### config.mk
export PLATFORM = ihp-sg13g2
export DESIGN_NAME = mac_window_accum_flat
export DESIGN_NICKNAME = d
export VERILOG_FILES = /design/src/rtl/mac_window_accum_pkg.sv /design/src/rtl/mac_window_accum_if.sv /design/src/rtl/mac_window_outreg.sv /design/src/rtl/mac_window_accum.sv /design/src/flat_wrapper.sv
export SDC_FILE = /design/constraint.sdc
export NUM_CORES = 1
export LEC_CHECK = 0
export ABC_AREA = 1
export BUFFER_PORTS_ARGS = -buffer_cell sg13g2_buf_2
export CAP_MARGIN = 40
export CORE_MARGIN = 20
export CORE_UTILIZATION = 29
export CTS_CLUSTER_SIZE = 6
export DETAILED_ROUTE_END_ITERATION = 8
export PLACE_DENSITY_LB_ADDON = 0.08
export SLEW_MARGIN = 20
export SYNTH_ARGS = -nofsm -noshare
export SYNTH_HDL_FRONTEND = slang
export SYNTH_SLANG_ARGS = --single-unit
### constraint.sdc
create_clock -name clk -period 2.6 [get_ports clk]
set_input_delay 0.13 -clock clk [delete_from_list [all_inputs] [get_ports clk]]
set_output_delay 0.13 -clock clk [all_outputs]
set_load 0.005 [all_outputs]
### src/rtl/mac_window_accum_pkg.sv
// Shared constants, width helper and output-register state type for the
// windowed accumulator that follows the 8-bit multiply-add pipeline.
package mac_window_accum_pkg;

  localparam int unsigned DATA_W_DEF   = 8;
  localparam int unsigned WIN_LOG2_DEF = 2;
  localparam int unsigned WIN_LOG2_MAX = 8;

  // Exact width for 2^win_log2 unsigned samples of data_w bits.
  function automatic int unsigned sum_width(input int unsigned data_w,
                                            input int unsigned win_log2);
    return data_w + win_log2;
  endfunction

  typedef enum logic {
    EMPTY = 1'b0,
    FULL  = 1'b1
  } outreg_state_t;

endpackage

### src/rtl/mac_window_accum_if.sv
// Sample-in / window-result-out bundle for mac_window_accum.
interface mac_window_accum_if #(
  parameter int unsigned DATA_W   = mac_window_accum_pkg::DATA_W_DEF,
  parameter int unsigned WIN_LOG2 = mac_window_accum_pkg::WIN_LOG2_DEF
);

  localparam int unsigned SUM_W = mac_window_accum_pkg::sum_width(DATA_W, WIN_LOG2);

  logic [DATA_W-1:0] in_data;
  logic              in_valid;
  logic              in_ready;
  logic              clear;
  logic [SUM_W-1:0]  out_sum;
  logic [DATA_W-1:0] out_mean;
  logic              out_valid;
  logic              out_ready;

  // Producer of samples / consumer of results.
  modport master (
    output in_data, in_valid, clear, out_ready,
    input  in_ready, out_sum, out_mean, out_valid
  );

  // The accumulator itself.
  modport slave (
    input  in_data, in_valid, clear, out_ready,
    output in_ready, out_sum, out_mean, out_valid
  );

endinterface

### src/rtl/mac_window_outreg.sv
// One-entry valid/ready holding register; a load while full is a reload
// that replaces the entry being consumed on the same edge.
module mac_window_outreg
  import mac_window_accum_pkg::*;
#(
  parameter int unsigned W = 18
) (
  input  logic         clk,
  input  logic         rst_n,
  input  logic         load,
  input  logic [W-1:0] load_data,
  input  logic         out_ready,
  output logic         out_valid,
  output logic [W-1:0] data,
  output logic         full
);

  outreg_state_t state;

  // State and payload; the payload only moves on a load.
  always_ff @(posedge clk or negedge rst_n) begin
    if (!rst_n) begin
      state <= EMPTY;
      data  <= '0;
    end else begin
      case (state)
        EMPTY: begin
          if (load) begin
            state <= FULL;
            data  <= load_data;
          end
        end
        FULL: begin
          if (load) begin
            data <= load_data;
          end else if (out_ready) begin
            state <= EMPTY;
          end
        end
        default: state <= EMPTY;
      endcase
    end
  end

  assign out_valid = (state == FULL);
  assign full      = (state == FULL);

endmodule

### src/rtl/mac_window_accum.sv
// Sums fixed windows of 2^WIN_LOG2 samples and presents sum and truncated
// mean through a one-entry output register; stalls only a completing sample.
module mac_window_accum
  import mac_window_accum_pkg::*;
#(
  parameter int unsigned DATA_W   = DATA_W_DEF,
  parameter int unsigned WIN_LOG2 = WIN_LOG2_DEF
) (
  input  logic                clk,
  input  logic                rst_n,
  mac_window_accum_if.slave   bus
);

  localparam int unsigned SUM_W   = sum_width(DATA_W, WIN_LOG2);
  localparam int unsigned N       = 32'd1 << WIN_LOG2;
  localparam int unsigned CNT_W   = (WIN_LOG2 > 0) ? WIN_LOG2 : 1;
  localparam int unsigned RES_W   = SUM_W + DATA_W;
  localparam logic [CNT_W-1:0] LAST_CNT = CNT_W'(N - 1);

  logic [SUM_W-1:0]  acc;
  logic [CNT_W-1:0]  cnt;
  logic [SUM_W-1:0]  sum_next_c;
  logic [DATA_W-1:0] mean_next_c;
  logic              last_c;
  logic              accept_c;
  logic              load_c;
  logic              full;
  logic              res_valid;
  logic [RES_W-1:0]  res_data;

  // With a one-sample window cnt stays at zero, so every sample is last.
  assign last_c      = (cnt == LAST_CNT);
  assign sum_next_c  = acc + SUM_W'(bus.in_data);
  assign mean_next_c = DATA_W'(sum_next_c >> WIN_LOG2);

  assign bus.in_ready = !bus.clear && !(full && !bus.out_ready && last_c);
  assign accept_c     = bus.in_valid && bus.in_ready;
  assign load_c       = accept_c && last_c;

  // Partial-window state; clear wins and blocks acceptance that cycle.
  always_ff @(posedge clk or negedge rst_n) begin
    if (!rst_n) begin
      acc <= '0;
      cnt <= '0;
    end else if (bus.clear) begin
      acc <= '0;
      cnt <= '0;
    end else if (accept_c) begin
      if (last_c) begin
        acc <= '0;
        cnt <= '0;
      end else begin
        acc <= sum_next_c;
        cnt <= cnt + CNT_W'(1);
      end
    end
  end

  mac_window_outreg #(
    .W (RES_W)
  ) u_outreg (
    .clk       (clk),
    .rst_n     (rst_n),
    .load      (load_c),
    .load_data ({mean_next_c, sum_next_c}),
    .out_ready (bus.out_ready),
    .out_valid (res_valid),
    .data      (res_data),
    .full      (full)
  );

  assign bus.out_valid = res_valid;
  assign bus.out_sum   = res_data[SUM_W-1:0];
  assign bus.out_mean  = res_data[RES_W-1:SUM_W];

endmodule

### src/flat_wrapper.sv
// flat-port wrapper written by rule: the top's interface ports become plain ports
module mac_window_accum_flat import mac_window_accum_pkg::*;
#(
  parameter int unsigned DATA_W   = DATA_W_DEF,
  parameter int unsigned WIN_LOG2 = WIN_LOG2_DEF
)
  (clk, rst_n, bus_in_data, bus_in_valid, bus_clear, bus_out_ready, bus_in_ready, bus_out_sum, bus_out_mean, bus_out_valid);
  mac_window_accum_if #(.DATA_W(DATA_W), .WIN_LOG2(WIN_LOG2)) bus_i ();
  input  logic clk;
  input  logic rst_n;
  input wire logic [$bits(bus_i.in_data)-1:0] bus_in_data;
  input wire logic [$bits(bus_i.in_valid)-1:0] bus_in_valid;
  input wire logic [$bits(bus_i.clear)-1:0] bus_clear;
  input wire logic [$bits(bus_i.out_ready)-1:0] bus_out_ready;
  output wire logic [$bits(bus_i.in_ready)-1:0] bus_in_ready;
  output wire logic [$bits(bus_i.out_sum)-1:0] bus_out_sum;
  output wire logic [$bits(bus_i.out_mean)-1:0] bus_out_mean;
  output wire logic [$bits(bus_i.out_valid)-1:0] bus_out_valid;
  assign bus_i.in_data = bus_in_data;
  assign bus_i.in_valid = bus_in_valid;
  assign bus_i.clear = bus_clear;
  assign bus_i.out_ready = bus_out_ready;
  assign bus_in_ready = bus_i.in_ready;
  assign bus_out_sum = bus_i.out_sum;
  assign bus_out_mean = bus_i.out_mean;
  assign bus_out_valid = bus_i.out_valid;
  mac_window_accum #(.DATA_W(DATA_W), .WIN_LOG2(WIN_LOG2)) u_core (.clk(clk), .rst_n(rst_n), .bus(bus_i));
endmodule
Yosys cells after proc, flatten, opt, wreduce, memory -nomap -nowiden. Index checks and enable logic that the tools add are counted.

Register bits after elaboration: 31. Input bits: 13. Output and inout port bits: 20. Word-level logic and storage cells: 28.

$add $sub $neg: 2. Equal/unequal tests: 1. Muxes and demuxes: 11. Bitwise logic cells: 1. Reduce and logical (&&, ||, !) cells: 9.

Operators with widths (count): $mux W10 (3); $mux W18 (1); $add A10 B8 Y10 (1); $mux W2 (3); $logic_and A1 B1 Y1 (5); $logic_not A1 Y1 (3); $mux W1 (3); $add A2 B1 Y2 const B (1); $eq A2 B2 Y1 const B (1); $pmux W1 S2 (1); $reduce_bool A2 Y1 (1); $not A1 Y1 (1).

Longest topological paths before layout. Gate-level depths: netlist of run 1.

Word-level depth: 9. Gate-level depth with buffers: 18. Mapped depth without buffers: 18.

Cells and area by module. From an unflattened synthesis of run 1, not the netlist that was laid out.

Cells, all modules: 185. Area total of the unflattened synthesis: 2990.1 um^2.

Modules (own cells, without submodules): mac_window_outreg (instances 1, cells an instance 81, area an instance 1564.0 um^2, seq. area each 930.8 um^2); mac_window_accum (instances 1, cells an instance 104, area an instance 1426.1 um^2, seq. area each 587.9 um^2).

Worst setup path after synthesis of run 1. No wires, ideal clock.

Kind: reg2reg. Start: register u_core.acc[0]. End: register u_core.u_outreg.data[9]. Library setup time: 0.117 ns. Arrival: 1.117 ns. Required time: 2.483 ns. Setup slack: 1.366 ns. Cell stages (with the launch flop): 19. Buffers on the path: 0. Clock period less this slack: 1.234 ns. Cell sequence: dfrbpq_1 nand2_2 o21ai_1 nand2_1 nand2_2 nand2_2 nand2_2 nand2_2 nand2_2 nand2_2 nand2_2 nand2_2 nand2_2 nand2_2 nand2_2 nand2_1 nand2_1 nand3_1 nand2_1.

Longest elaborated chain between the ends: 2.

Ends and longest elaborated chain: start: declaration (line mac_window_accum.sv:20) `logic [SUM_W-1:0] acc;`; start signal: assignment (line mac_window_accum.sv:53) `acc <= sum_next_c;`; $add A10 B8 Y10 (line mac_window_accum.sv:33) `assign sum_next_c = acc + SUM_W'(bus.in_data);`; $mux W18 (line mac_window_outreg.sv:28, mac_window_outreg.sv:34); end signal: assignment (line mac_window_outreg.sv:30) `data <= load_data;`; end signal: assignment (line mac_window_outreg.sv:35) `data <= load_data;`; end: declaration (line mac_window_outreg.sv:14) `output logic [W-1:0] data,`.

No other way between the ends. The select of a mux whose other input is x is not followed. A chain may end at the register's enable or synchronous reset.

Worst setup path in the final report of run 1. Ends and elaborated chain as after synthesis.

==> Flow_metrics.wiki, run 1 <==
{| class="wikitable"
! Metric !! Value
|-
| Utilization after layout || 35.3%
|-
| # hold bufs at CTS || 0
|-
| Clock latency on the worst-skew pair || 0.20 ns
|-
| DRC viols || 0
|-
| PD cells || 415 nW/um^2
|-
| Clk sink count || 23
|-
| Antenna violations before repair || 0
|-
| Number of hold violations in the final report || 0
|-
| Worst Setup Path Type || reg2reg
|-
| I/O pin cnt || 33
|-
| TAP cells || 0
|-
| Via count normalized by instance count || 5.24
|-
| Slew margin rel. || 91.5%
|-
| Number of gates given a new drive strength after cts || 0
|-
| Num CTS Buffers || 5
|-
| Die ar. || 16,100 um^2
|-
| Detailed-route wire length per cell || 23.0 um
|-
| Area share of the leading cell type in the synthesized netlist || 51.4%
|-
| Syn Area/Cell || 15.6 um^2
|-
| Synthesized area || 2190 um^2
|-
| Number of core rows || 22
|-
| Largest area contributor in the netlist || dfrbpq_1
|-
| Count of antenna diodes in the layout || 0
|-
| Synth Warn # || 1
|-
| Via count of the first global-routing pass || 1,010
|-
| Layout overhead on the synthesized area || 15.8%
|-
| Capturing element type of the critical path || flip-flop
|-
| #FFs+latches synth || 23
|-
| Global-route wire length before repair || 6.24 mm
|-
| Worst path required time || 2.68 ns
|-
| Predominant post-synthesis flop cell || dfrbpq_1
|-
| Metal3 wire length || 1.79 mm
|-
| Final period demand of the worst path || 1.36 ns
|-
| Leftover overflow at the end of global routing || 0
|-
| Final count of negative-setup-slack endpoints || 0
|-
| Top achievable clock speed || 736 MHz
|-
| H-tree levels || 2
|-
| Number of different library cells in the post-synthesis netlist || 17
|-
| Buffers added on ports || 32
|-
| Synth Net Count || 153
|-
| Result of the run || completed
|-
| Final wirelength || 4.02 mm
|-
| Fin nets || 189
|-
| Final sum of negative setup slack || 0 ns
|-
| Count of routing violations after the opening detailed-route iteration || 33
|-
| IR Drop Worst-Case VDD || 3.19 mV
|-
| Ranking of synthesized cells by area || dfrbpq_1, xor2_1, nand2_1, nand2_2, a21oi_1
|-
| Clock transition at the register clock pins on the worst setup and hold paths after CTS || 0.04 ns
|-
| Worst reg2reg setup slack || 1.24 ns
|-
| Static leakage || 298 nW
|-
| Dpl cell area || 2460 um^2
|-
| Part of the Yosys area used for sequential elements || 51.4%
|-
| Biggest fanout along the worst timing path || 3
|-
| Via count of the routed design || 917
|-
| Max-Cap Viols || 0
|-
| Total global routing track utilization || 3.69%
|-
| Pins Over Slew Limit || 0
|-
| TritonCTS clock tree || done
|-
| Data arrival time of the worst path || 1.44 ns
|-
| Initial cell density of the core || 30.5%
|-
| Maximum number of pins on one net before global-route repair || 8
|-
| Library cell used as clock root buffer || buf_4
|-
| Setup slack after layout || 1.24 ns
|-
| Setup clock skew after layout || 0.00623 ns
|-
| First-pass iteration count of the detailed router || 4
|-
| Vert. Die Dim || 127 um
|-
| Most frequently used cell type in the post-synthesis netlist || nand2_1
|-
| Minimum hold slack || 0.135 ns
|-
| Post-detailed-route count of antenna-violating nets || 0
|-
| Metal4 layer wire length in the routed design || 37 um
|-
| Detailed-routing wirelength on Metal2 || 2.19 mm
|-
| Fraction of layout instances using a drive strength above 1 || 29.1%
|-
| Max-fanout violation count || 0
|-
| Gp weighted congestion || 0.492
|-
| Top post-synthesis cells by count || nand2_1, dfrbpq_1, inv_1
|-
| Unrepaired setup endpoints after global routing || false
|-
| Worst slack, placed || 1.24 ns
|-
| Core box area || 7190 um^2
|-
| Final HPWL DP || 3.20 mm
|-
| Fin area || 2540 um^2
|-
| Startpoint Class || flip-flop
|-
| Die width || 127 um
|-
| Maximum count of clock buffers along a single path || 2
|-
| Worst min path class || in2reg
|-
| Gate count of the mapped netlist || 140
|-
| Slew @ Worst Pin || 0.214 ns
|-
| Final worst-path cycle share || 52.3%
|-
| Post-CTS Setup Inserts || 0
|}
==> through the flow <==
step	power, mW	instances
floorplan	0.792	140
global route	1.11	175
global placement	0.914	169
detailed placement	0.914	169
CTS	1.07	175
finish	1.05	175
==> where the power goes <==
part	total [mW]	internal (mW)	switching (mW)
registers	0.655	0.612	0.0430
clock network	0.153	0.0722	0.0806
logic	0.243	0.128	0.115
total	1.05	0.812	0.239
==> routing by layer <==
layer   GRT usage (%)  vias to the layer above  share of wire [%]
Metal1              -                      522                  -
Metal2           8.99                      388                 55
Metal3           6.11                        7                 45
Metal4              0                        0               0.92
Metal5              0                        -                  0
==> worst max-delay path, cell delays in order (launching register included) <==
cell,delay (ns)
dfrbpq_1,0.21
nand2_2,0.07
o21ai_1,0.14
nand2_1,0.08
nand2_2,0.05
nand2_2,0.05
nand2_2,0.05
nand2_2,0.05
nand2_2,0.05
nand2_2,0.05
nand2_2,0.04
nand2_2,0.05
nand2_2,0.05
nand2_2,0.05
nand2_2,0.05
nand2_1,0.05
nand2_1,0.05
nand3_1,0.08
nand2_1,0.04
==> area by class of cell <==
type	instances	area [um^2]
Inverter	14	76.2
Fill cell	481	4650
Sequential cell	23	1130
Multi-Input combinational cell	94	922
Clock inverter	1	5.44
Timing Repair Buffer	38	334
Clock buffer	5	72.6
==> cell families after synthesis <==
kind of cell              share of synthesized area [%]
and+or+nand+nor                                    21.2
DFF                                                51.4
buffers and inverters                              6.46
AOI/OAI and AO/OA                                  9.28
xor gates and xnor gates                           9.94
muxes                                              1.66
==> cells in the final DEF (no fill, tap or decap), drive strengths merged <==
cell type and instances:
a21o 1, a21oi 12, buf 43, dfrbpq 23, inv 15, mux2 2, nand2 36, nand2b 2
nand3 4, nor2 11, nor2b 1, nor3 1, o21ai 9, xnor2 2, xor2 13
==> flip-flops by register name, summed over array words and instances, names as in the netlist <==
signal	count
u_core.acc	10
u_core.u_outreg.data	10
u_core.cnt	2
u_core.u_outreg.full	1
==> path summary, 6_finish.rpt <==
kind,startpoint,end,cells after the start
max in group asynchronous,rst_n,u_core.acc[8]$_DFFE_PN0P_,3
min in group asynchronous,rst_n,u_core.acc[1]$_DFFE_PN0P_,1
worst max-delay path,u_core.acc[0]$_DFFE_PN0P_,u_core.u_outreg.data[9]$_DFFE_PN0P_,18
worst min register to register,u_core.cnt[1]$_DFFE_PN0P_,u_core.cnt[1]$_DFFE_PN0P_,2
worst min-delay path,bus_out_ready,u_core.u_outreg.full$_DFF_PN0_,3
worst max register to register,u_core.acc[0]$_DFFE_PN0P_,u_core.u_outreg.data[9]$_DFFE_PN0P_,18
Note: power is estimated with default switching activity, not from simulation.
==> run 2, diff against run 1 <==
Clock period 2.6 ns to 1.2 ns, I/O delays scaled along.
==> run 2 against run 1 <==
Compared with the run above: the flow now finishes with violations (setup timing); global-route usage increased by 0.14 points; sequential cell count is the same; setup slack worse by 1.3 ns; non-clock buffer count grew 17; total power rose by 120%; wire length is 4.3% higher; final cell count up 11%; clock skew is 0.00079 ns lower; first-iteration DRC count shrank 3.0%; clock power up 140%; critical path type unchanged; critical endpoint unchanged; largest power group unchanged.
==> Flow_metrics.wiki, run 2 (synthesized netlist as in run 1, its figures left out) <==
{| class="wikitable"
! Metric !! Value
|-
| Die width || 127 um
|-
| Worst R2R Start || u_core.acc[0]$_DFFE_PN0P_
|-
| Setup clock skew after layout || 0.00544 ns
|-
| Crit path cell chain || nand2_2 -> o21ai_1 -> nand2_1 -> nand2_2 -> nand2_2 -> nand2_2 -> nand2_2 -> nand2_2 -> nand2_2 -> nand2_2 -> nand2_2 -> nand2_2 -> nand2_2 -> nand2_2 -> nand2_2 -> nand2_2 -> nand3_1 -> nand2_1
|-
| Pins Over Slew Limit || 0
|-
| Max stage delay cell, worst path || dfrbpq_2
|-
| Num CTS Buffers || 5
|-
| Global-route wire length before repair || 6.56 mm
|-
| End point of the most critical hold path || u_core.u_outreg.full$_DFF_PN0_
|-
| IR Drop Worst-Case VDD || 3.82 mV
|-
| Final count of negative-setup-slack endpoints || 6
|-
| Top Registers || u_core.acc x10, u_core.u_outreg.data x10, u_core.cnt x2
|-
| Top achievable clock speed || 785 MHz
|-
| Count of antenna diodes in the layout || 0
|-
| Worst path required time || 1.28 ns
|-
| Number of hold violations in the final report || 0
|-
| Clock latency on the worst-skew pair || 0.20 ns
|-
| Worst Setup Path Type || reg2reg
|-
| I/O pin cnt || 33
|-
| Final sum of negative setup slack || -0.375 ns
|-
| Gp weighted congestion || 0.493
|-
| Die ar. || 16,100 um^2
|-
| Via count of the routed design || 984
|-
| Final-layout fill cell count || 479
|-
| Static leakage || 289 nW
|-
| Count of routing violations after the opening detailed-route iteration || 32
|-
| TAP cells || 0
|-
| Reg-to-Reg End || u_core.u_outreg.data[9]$_DFFE_PN0P_
|-
| Dpl cell area || 2560 um^2
|-
| Fraction of layout instances using a drive strength above 1 || 32.0%
|-
| Most frequent cells in the layout || buf_2, buf_1, nand2_1, dfrbpq_1, nand2_2
|-
| Worst min path class || in2reg
|-
| Detailed-route wire length per cell || 21.6 um
|-
| Startpoint of the worst hold path || bus_out_ready
|-
| Data arrival time of the worst path || 1.35 ns
|-
| Fin nets || 206
|-
| First-pass iteration count of the detailed router || 4
|-
| Setup slack after layout || -0.0734 ns
|-
| # hold bufs at CTS || 0
|-
| Minimum hold slack || 0.0623 ns
|-
| WHS Path Cells || 3
|-
| Unrepaired setup endpoints after global routing || true
|-
| Via count of the first global-routing pass || 1,073
|-
| Depth of the most critical reg-to-reg path || 18
|-
| Startpoint Class || flip-flop
|-
| Final period demand of the worst path || 1.27 ns
|-
| Max-fanout violation count || 0
|-
| Antenna violations before repair || 0
|-
| H-tree levels || 2
|-
| Final HPWL DP || 3.36 mm
|-
| Core box area || 7190 um^2
|-
| Maximum count of clock buffers along a single path || 2
|-
| PD cells || 867 nW/um^2
|-
| Vert. Die Dim || 127 um
|-
| Buffers added on ports || 32
|-
| Leftover overflow at the end of global routing || 0
|-
| Max-Cap Viols || 0
|-
| DRC viols || 0
|-
| Number of core rows || 22
|-
| Clk sink count || 23
|-
| Post-detailed-route count of antenna-violating nets || 0
|-
| Via count normalized by instance count || 5.07
|-
| Violated checks || setup timing
|-
| Total global routing track utilization || 3.83%
|-
| Slew @ Worst Pin || 0.247 ns
|-
| Biggest fanout along the worst timing path || 3
|-
| Capturing element type of the critical path || flip-flop
|-
| Most repeated library cell on the critical path || nand2_2
|-
| Initial cell density of the core || 30.5%
|-
| Final worst-path cycle share || 106%
|-
| Slew margin rel. || 90.1%
|-
| Fin area || 2710 um^2
|-
| Slowest Stage Delay on Critical Path || 0.19 ns
|-
| Maximum number of pins on one net before global-route repair || 9
|-
| Library cell used as clock root buffer || buf_4
|-
| Layout overhead on the synthesized area || 23.8%
|-
| Most frequent standard cell in the layout excluding fill and tap cells || buf_2
|-
| Result of the run || finished with violations
|-
| Clock transition at the register clock pins on the worst setup and hold paths after CTS || 0.05 ns
|-
| TritonCTS clock tree || done
|-
| Worst reg2reg setup slack || -0.07 ns
|-
| Final wirelength || 4.19 mm
|-
| Utilization after layout || 37.7%
|}
run 2: cell count changes in the layout (fill, tap and decap cells not counted), sizes merged:
cell  change
buf      +19
run 2: worst max-delay path by stage:
stage                                     endpoint  depth (start not counted)  slack [ns]                 startpoint
2_1_floorplan  u_core.u_outreg.data[9]$_DFFE_PN0P_                         18      -0.005  u_core.acc[0]$_DFFE_PN0P_
3_3_place_gp   u_core.u_outreg.data[9]$_DFFE_PN0P_                         18       -0.04  u_core.acc[0]$_DFFE_PN0P_
3_5_place_dp   u_core.u_outreg.data[9]$_DFFE_PN0P_                         18       -0.09  u_core.acc[0]$_DFFE_PN0P_
4_1_cts        u_core.u_outreg.data[9]$_DFFE_PN0P_                         18       -0.11  u_core.acc[0]$_DFFE_PN0P_
5_1_grt        u_core.u_outreg.data[9]$_DFFE_PN0P_                         18       -0.21  u_core.acc[0]$_DFFE_PN0P_
6_report       u_core.u_outreg.data[9]$_DFFE_PN0P_                         18       -0.07  u_core.acc[0]$_DFFE_PN0P_
run 2: per-layer routing:
layer   routed length [um]  vias up  GRT usage (%)
Metal4                   7        0              0
Metal5                   0        -              0
Metal2                2320      419           9.73
Metal3                1870        6           6.04
Metal1                   -      559              -
run 2: what timing repair did:
item,in CTS,in global routing
pin swaps,4,2
gates resized for setup,2,6
setup endpoints to repair,6,12
setup buffers,3,1
run 2: critical path, delay by kind of cell, from the launching register on:
| kind | cells | cell delay (ns) |
|---|---|---|
| compound gates | 1 | 0.10 |
| flops | 1 | 0.19 |
| simple gates | 17 | 0.86 |
run 2: per-stage QoR:
stage,setup WS [ns],instances,total power [mW]
detailed placement,-0.0926,182,2.00
floorplan,-0.00529,140,1.72
global route,-0.209,194,2.48
global placement,-0.0416,182,2.00
finish,-0.0734,194,2.35
CTS,-0.113,193,2.37
run 2: layout make-up:
cell class	count	area, um^2	share of cell area [%]
Clock buffer	7	87.1	3.21
Clock inverter	1	5.44	0.201
Inverter	14	78.0	2.88
Multi-Input combinational cell	94	942	34.7
Sequential cell	23	1130	41.7
Timing Repair Buffer	55	468	17.3
run 2: where the power goes:
part | internal [mW] | switching (mW)
logic | 0.303 | 0.269
registers | 1.33 | 0.0863
clock network | 0.175 | 0.187
total | 1.81 | 0.542
==> run 3, diff against run 2 <==
Settings changed: CELL_PAD_IN_SITES_DETAIL_PLACEMENT from default to 0, CELL_PAD_IN_SITES_GLOBAL_PLACEMENT from default to 2.
==> run 3 against run 2 <==
Compared with the run above: the flow still finishes with violations (setup timing); die area is the same; wire length grew 3.1%; sequential power about the same; core utilization increased by 1.0 points; clock skew is 0.0032 ns higher; clock power fell by 1%; sequential share of layout area decreased by 1.1 points; register-to-register slack got worse by 0.02 ns; sequential cell count did not move; setup slack got worse by 0.019 ns; first-iteration DRC count is 25% lower; critical endpoint is now u_core.acc[8]$_DFFE_PN0P_.
==> Flow_metrics.wiki, run 3 (synthesized netlist as in run 1, its figures left out) <==
{| class="wikitable"
! Metric !! Value
|-
| Number of core rows || 22
|-
| Worst slack, placed || -0.0987 ns
|-
| Final sum of negative setup slack || -0.297 ns
|-
| Reg-to-Reg End || u_core.acc[8]$_DFFE_PN0P_
|-
| Die width || 127 um
|-
| Number of hold violations in the final report || 0
|-
| Area of the multi-input gates || 934 um^2
|-
| Buffers added on ports || 32
|-
| Max-fanout violation count || 0
|-
| Result of the run || finished with violations
|-
| Setup slack after layout || -0.0921 ns
|-
| Static leakage || 281 nW
|-
| Slew margin rel. || 90.2%
|-
| TritonCTS clock tree || done
|-
| Total global routing track utilization || 3.95%
|-
| Pwr Total || 2.36 mW
|-
| Worst path required time || 1.27 ns
|-
| Maximum number of pins on one net before global-route repair || 9
|-
| Worst min path class || in2reg
|-
| Fraction of layout instances using a drive strength above 1 || 32.2%
|-
| Max-Cap Viols || 0
|-
| Count of antenna diodes in the layout || 0
|-
| Initial cell density of the core || 30.5%
|-
| Clock latency on the worst-skew pair || 0.19 ns
|-
| I/O pin cnt || 33
|-
| Depth of the most critical reg-to-reg path || 16
|-
| Core box area || 7190 um^2
|-
| Final wirelength || 4.32 mm
|-
| Leftover overflow at the end of global routing || 0
|-
| Most frequent standard cell in the layout excluding fill and tap cells || buf_2
|-
| Worst R2R Start || u_core.acc[1]$_DFFE_PN0P_
|-
| Library cell used as clock root buffer || buf_4
|-
| Startpoint of the worst hold path || bus_out_ready
|-
| Antenna violations before repair || 0
|-
| DRC viols || 0
|-
| Biggest fanout along the worst timing path || 3
|-
| Detailed-routing wirelength on Metal2 || 2.44 mm
|-
| Top achievable clock speed || 774 MHz
|-
| Unrepaired setup endpoints after global routing || true
|-
| Slew @ Worst Pin || 0.246 ns
|-
| Capturing element type of the critical path || flip-flop
|-
| Detailed-route wire length per cell || 21.7 um
|-
| Data arrival time of the worst path || 1.36 ns
|-
| Metal4 layer wire length in the routed design || 21 um
|-
| Worst reg2reg setup slack || -0.09 ns
|-
| Violated checks || setup timing
|-
| Final-layout fill cell count || 502
|-
| Final period demand of the worst path || 1.29 ns
|-
| Pins Over Slew Limit || 0
|-
| Via count of the routed design || 1,000
|-
| Die ar. || 16,100 um^2
|-
| Setup clock skew after layout || 0.00866 ns
|-
| PD cells || 848 nW/um^2
|-
| Top Registers || u_core.acc x10, u_core.u_outreg.data x10, u_core.cnt x2
|-
| Startpoint Class || flip-flop
|-
| IR Drop Worst-Case VDD || 5.33 mV
|-
| WHS Path Cells || 3
|-
| Maximum count of clock buffers along a single path || 2
|-
| Clk sink count || 23
|-
| Final Instance Count excl. Fillers || 199
|-
| TAP cells || 0
|-
| Post-detailed-route count of antenna-violating nets || 0
|-
| Num CTS Buffers || 5
|-
| Via count normalized by instance count || 5.03
|-
| Via count of the first global-routing pass || 1,095
|-
| Final worst-path cycle share || 108%
|-
| Worst Setup Path Type || reg2reg
|-
| H-tree levels || 2
|-
| Gp weighted congestion || 0.477
|-
| Placed instance count || 180
|-
| Layout overhead on the synthesized area || 27.2%
|-
| Global-route wire length before repair || 6.80 mm
|-
| Metal3 wire length || 1.86 mm
|-
| Most frequent cells in the layout || buf_2, buf_1, nand2_1
|-
| First-pass iteration count of the detailed router || 4
|-
| Final count of negative-setup-slack endpoints || 6
|-
| Clock transition at the register clock pins on the worst setup and hold paths after CTS || 0.05 ns
|-
| End point of the most critical hold path || u_core.u_outreg.full$_DFF_PN0_
|-
| Vert. Die Dim || 127 um
|-
| Fin nets || 211
|-
| Final HPWL DP || 3.37 mm
|-
| Count of routing violations after the opening detailed-route iteration || 24
|-
| Area taken by flip-flops and latches || 1130 um^2
|}
-- run 3: cell types whose count changed in the layout (fill, tap and decap cells not counted), sizes merged --
cell | before | now
buf | 62 | 67
-- run 3: final cells by class --
| class | count | share of cell area, % |
|---|---|---|
| clock buffers | 7 | 3.13 |
| repair buffers | 60 | 19.7 |
| flip-flops and latches | 23 | 40.6 |
| multi-input cells | 94 | 33.6 |
| inverters | 14 | 2.80 |
| clock inverters | 1 | 0.195 |
-- run 3: power by group --
group	internal [mW]	total, mW	switching (mW)
logic	0.320	0.587	0.268
registers	1.33	1.42	0.0885
clock network	0.175	0.357	0.182
total	1.82	2.36	0.538
-- run 3: how the worst max path moves through the flow --
| stage | from | to | slack (ns) | cells after the start |
|---|---|---|---|---|
| after floorplan | u_core.acc[0]$_DFFE_PN0P_ | u_core.u_outreg.data[9]$_DFFE_PN0P_ | -0.005 | 18 |
| after global placement | u_core.acc[1]$_DFFE_PN0P_ | u_core.u_outreg.data[16]$_DFFE_PN0P_ | -0.08 | 16 |
| after detailed placement | u_core.acc[1]$_DFFE_PN0P_ | u_core.acc[8]$_DFFE_PN0P_ | -0.1 | 16 |
| after CTS | u_core.acc[1]$_DFFE_PN0P_ | u_core.acc[8]$_DFFE_PN0P_ | -0.09 | 16 |
| after global routing | u_core.acc[1]$_DFFE_PN0P_ | u_core.acc[8]$_DFFE_PN0P_ | -0.21 | 16 |
| final | u_core.acc[1]$_DFFE_PN0P_ | u_core.acc[8]$_DFFE_PN0P_ | -0.09 | 16 |
-- run 3: critical path: stages (launching register included) --
cell and delay (ns):
dfrbpq_2 0.20, nor2_2 0.06, o21ai_1 0.07, nand2_1 0.05
nand2_2 0.06, nand2_2 0.04, nand2_2 0.05, nand2_2 0.03
nand2_2 0.05, nand2_2 0.04, nand2_2 0.05, nand2_2 0.03
nand2_2 0.06, nand2_2 0.04, nand2_2 0.07, xnor2_1 0.14
o21ai_1 0.11
-- run 3: per-layer routing --
layer | GRT usage, % | share of wire, %
Metal5 | 0 | 0
Metal4 | 0 | 0.49
Metal2 | 9.79 | 56
Metal3 | 6.42 | 43
-- run 3: timing repair --
action                                  4_1_cts  5_1_grt
hold buffers                                  0        0
pin swaps                                     2        3
endpoints found under the setup margin        7       15
resized for setup                             2        5
setup buffers                                11        4
-- run 3: through the flow --
| step | cell area, um^2 | hold slack [ns] | util, % |
|---|---|---|---|
| floorplan | 2190 | 0.157 | - |
| global placement | 2590 | 0.263 | 36.0 |
| detailed placement | 2590 | 0.265 | 36.0 |
| CTS | 2760 | 0.0575 | 38.4 |
| global route | 2790 | 0.0569 | 38.8 |
| finish | 2790 | 0.0650 | 38.8 |
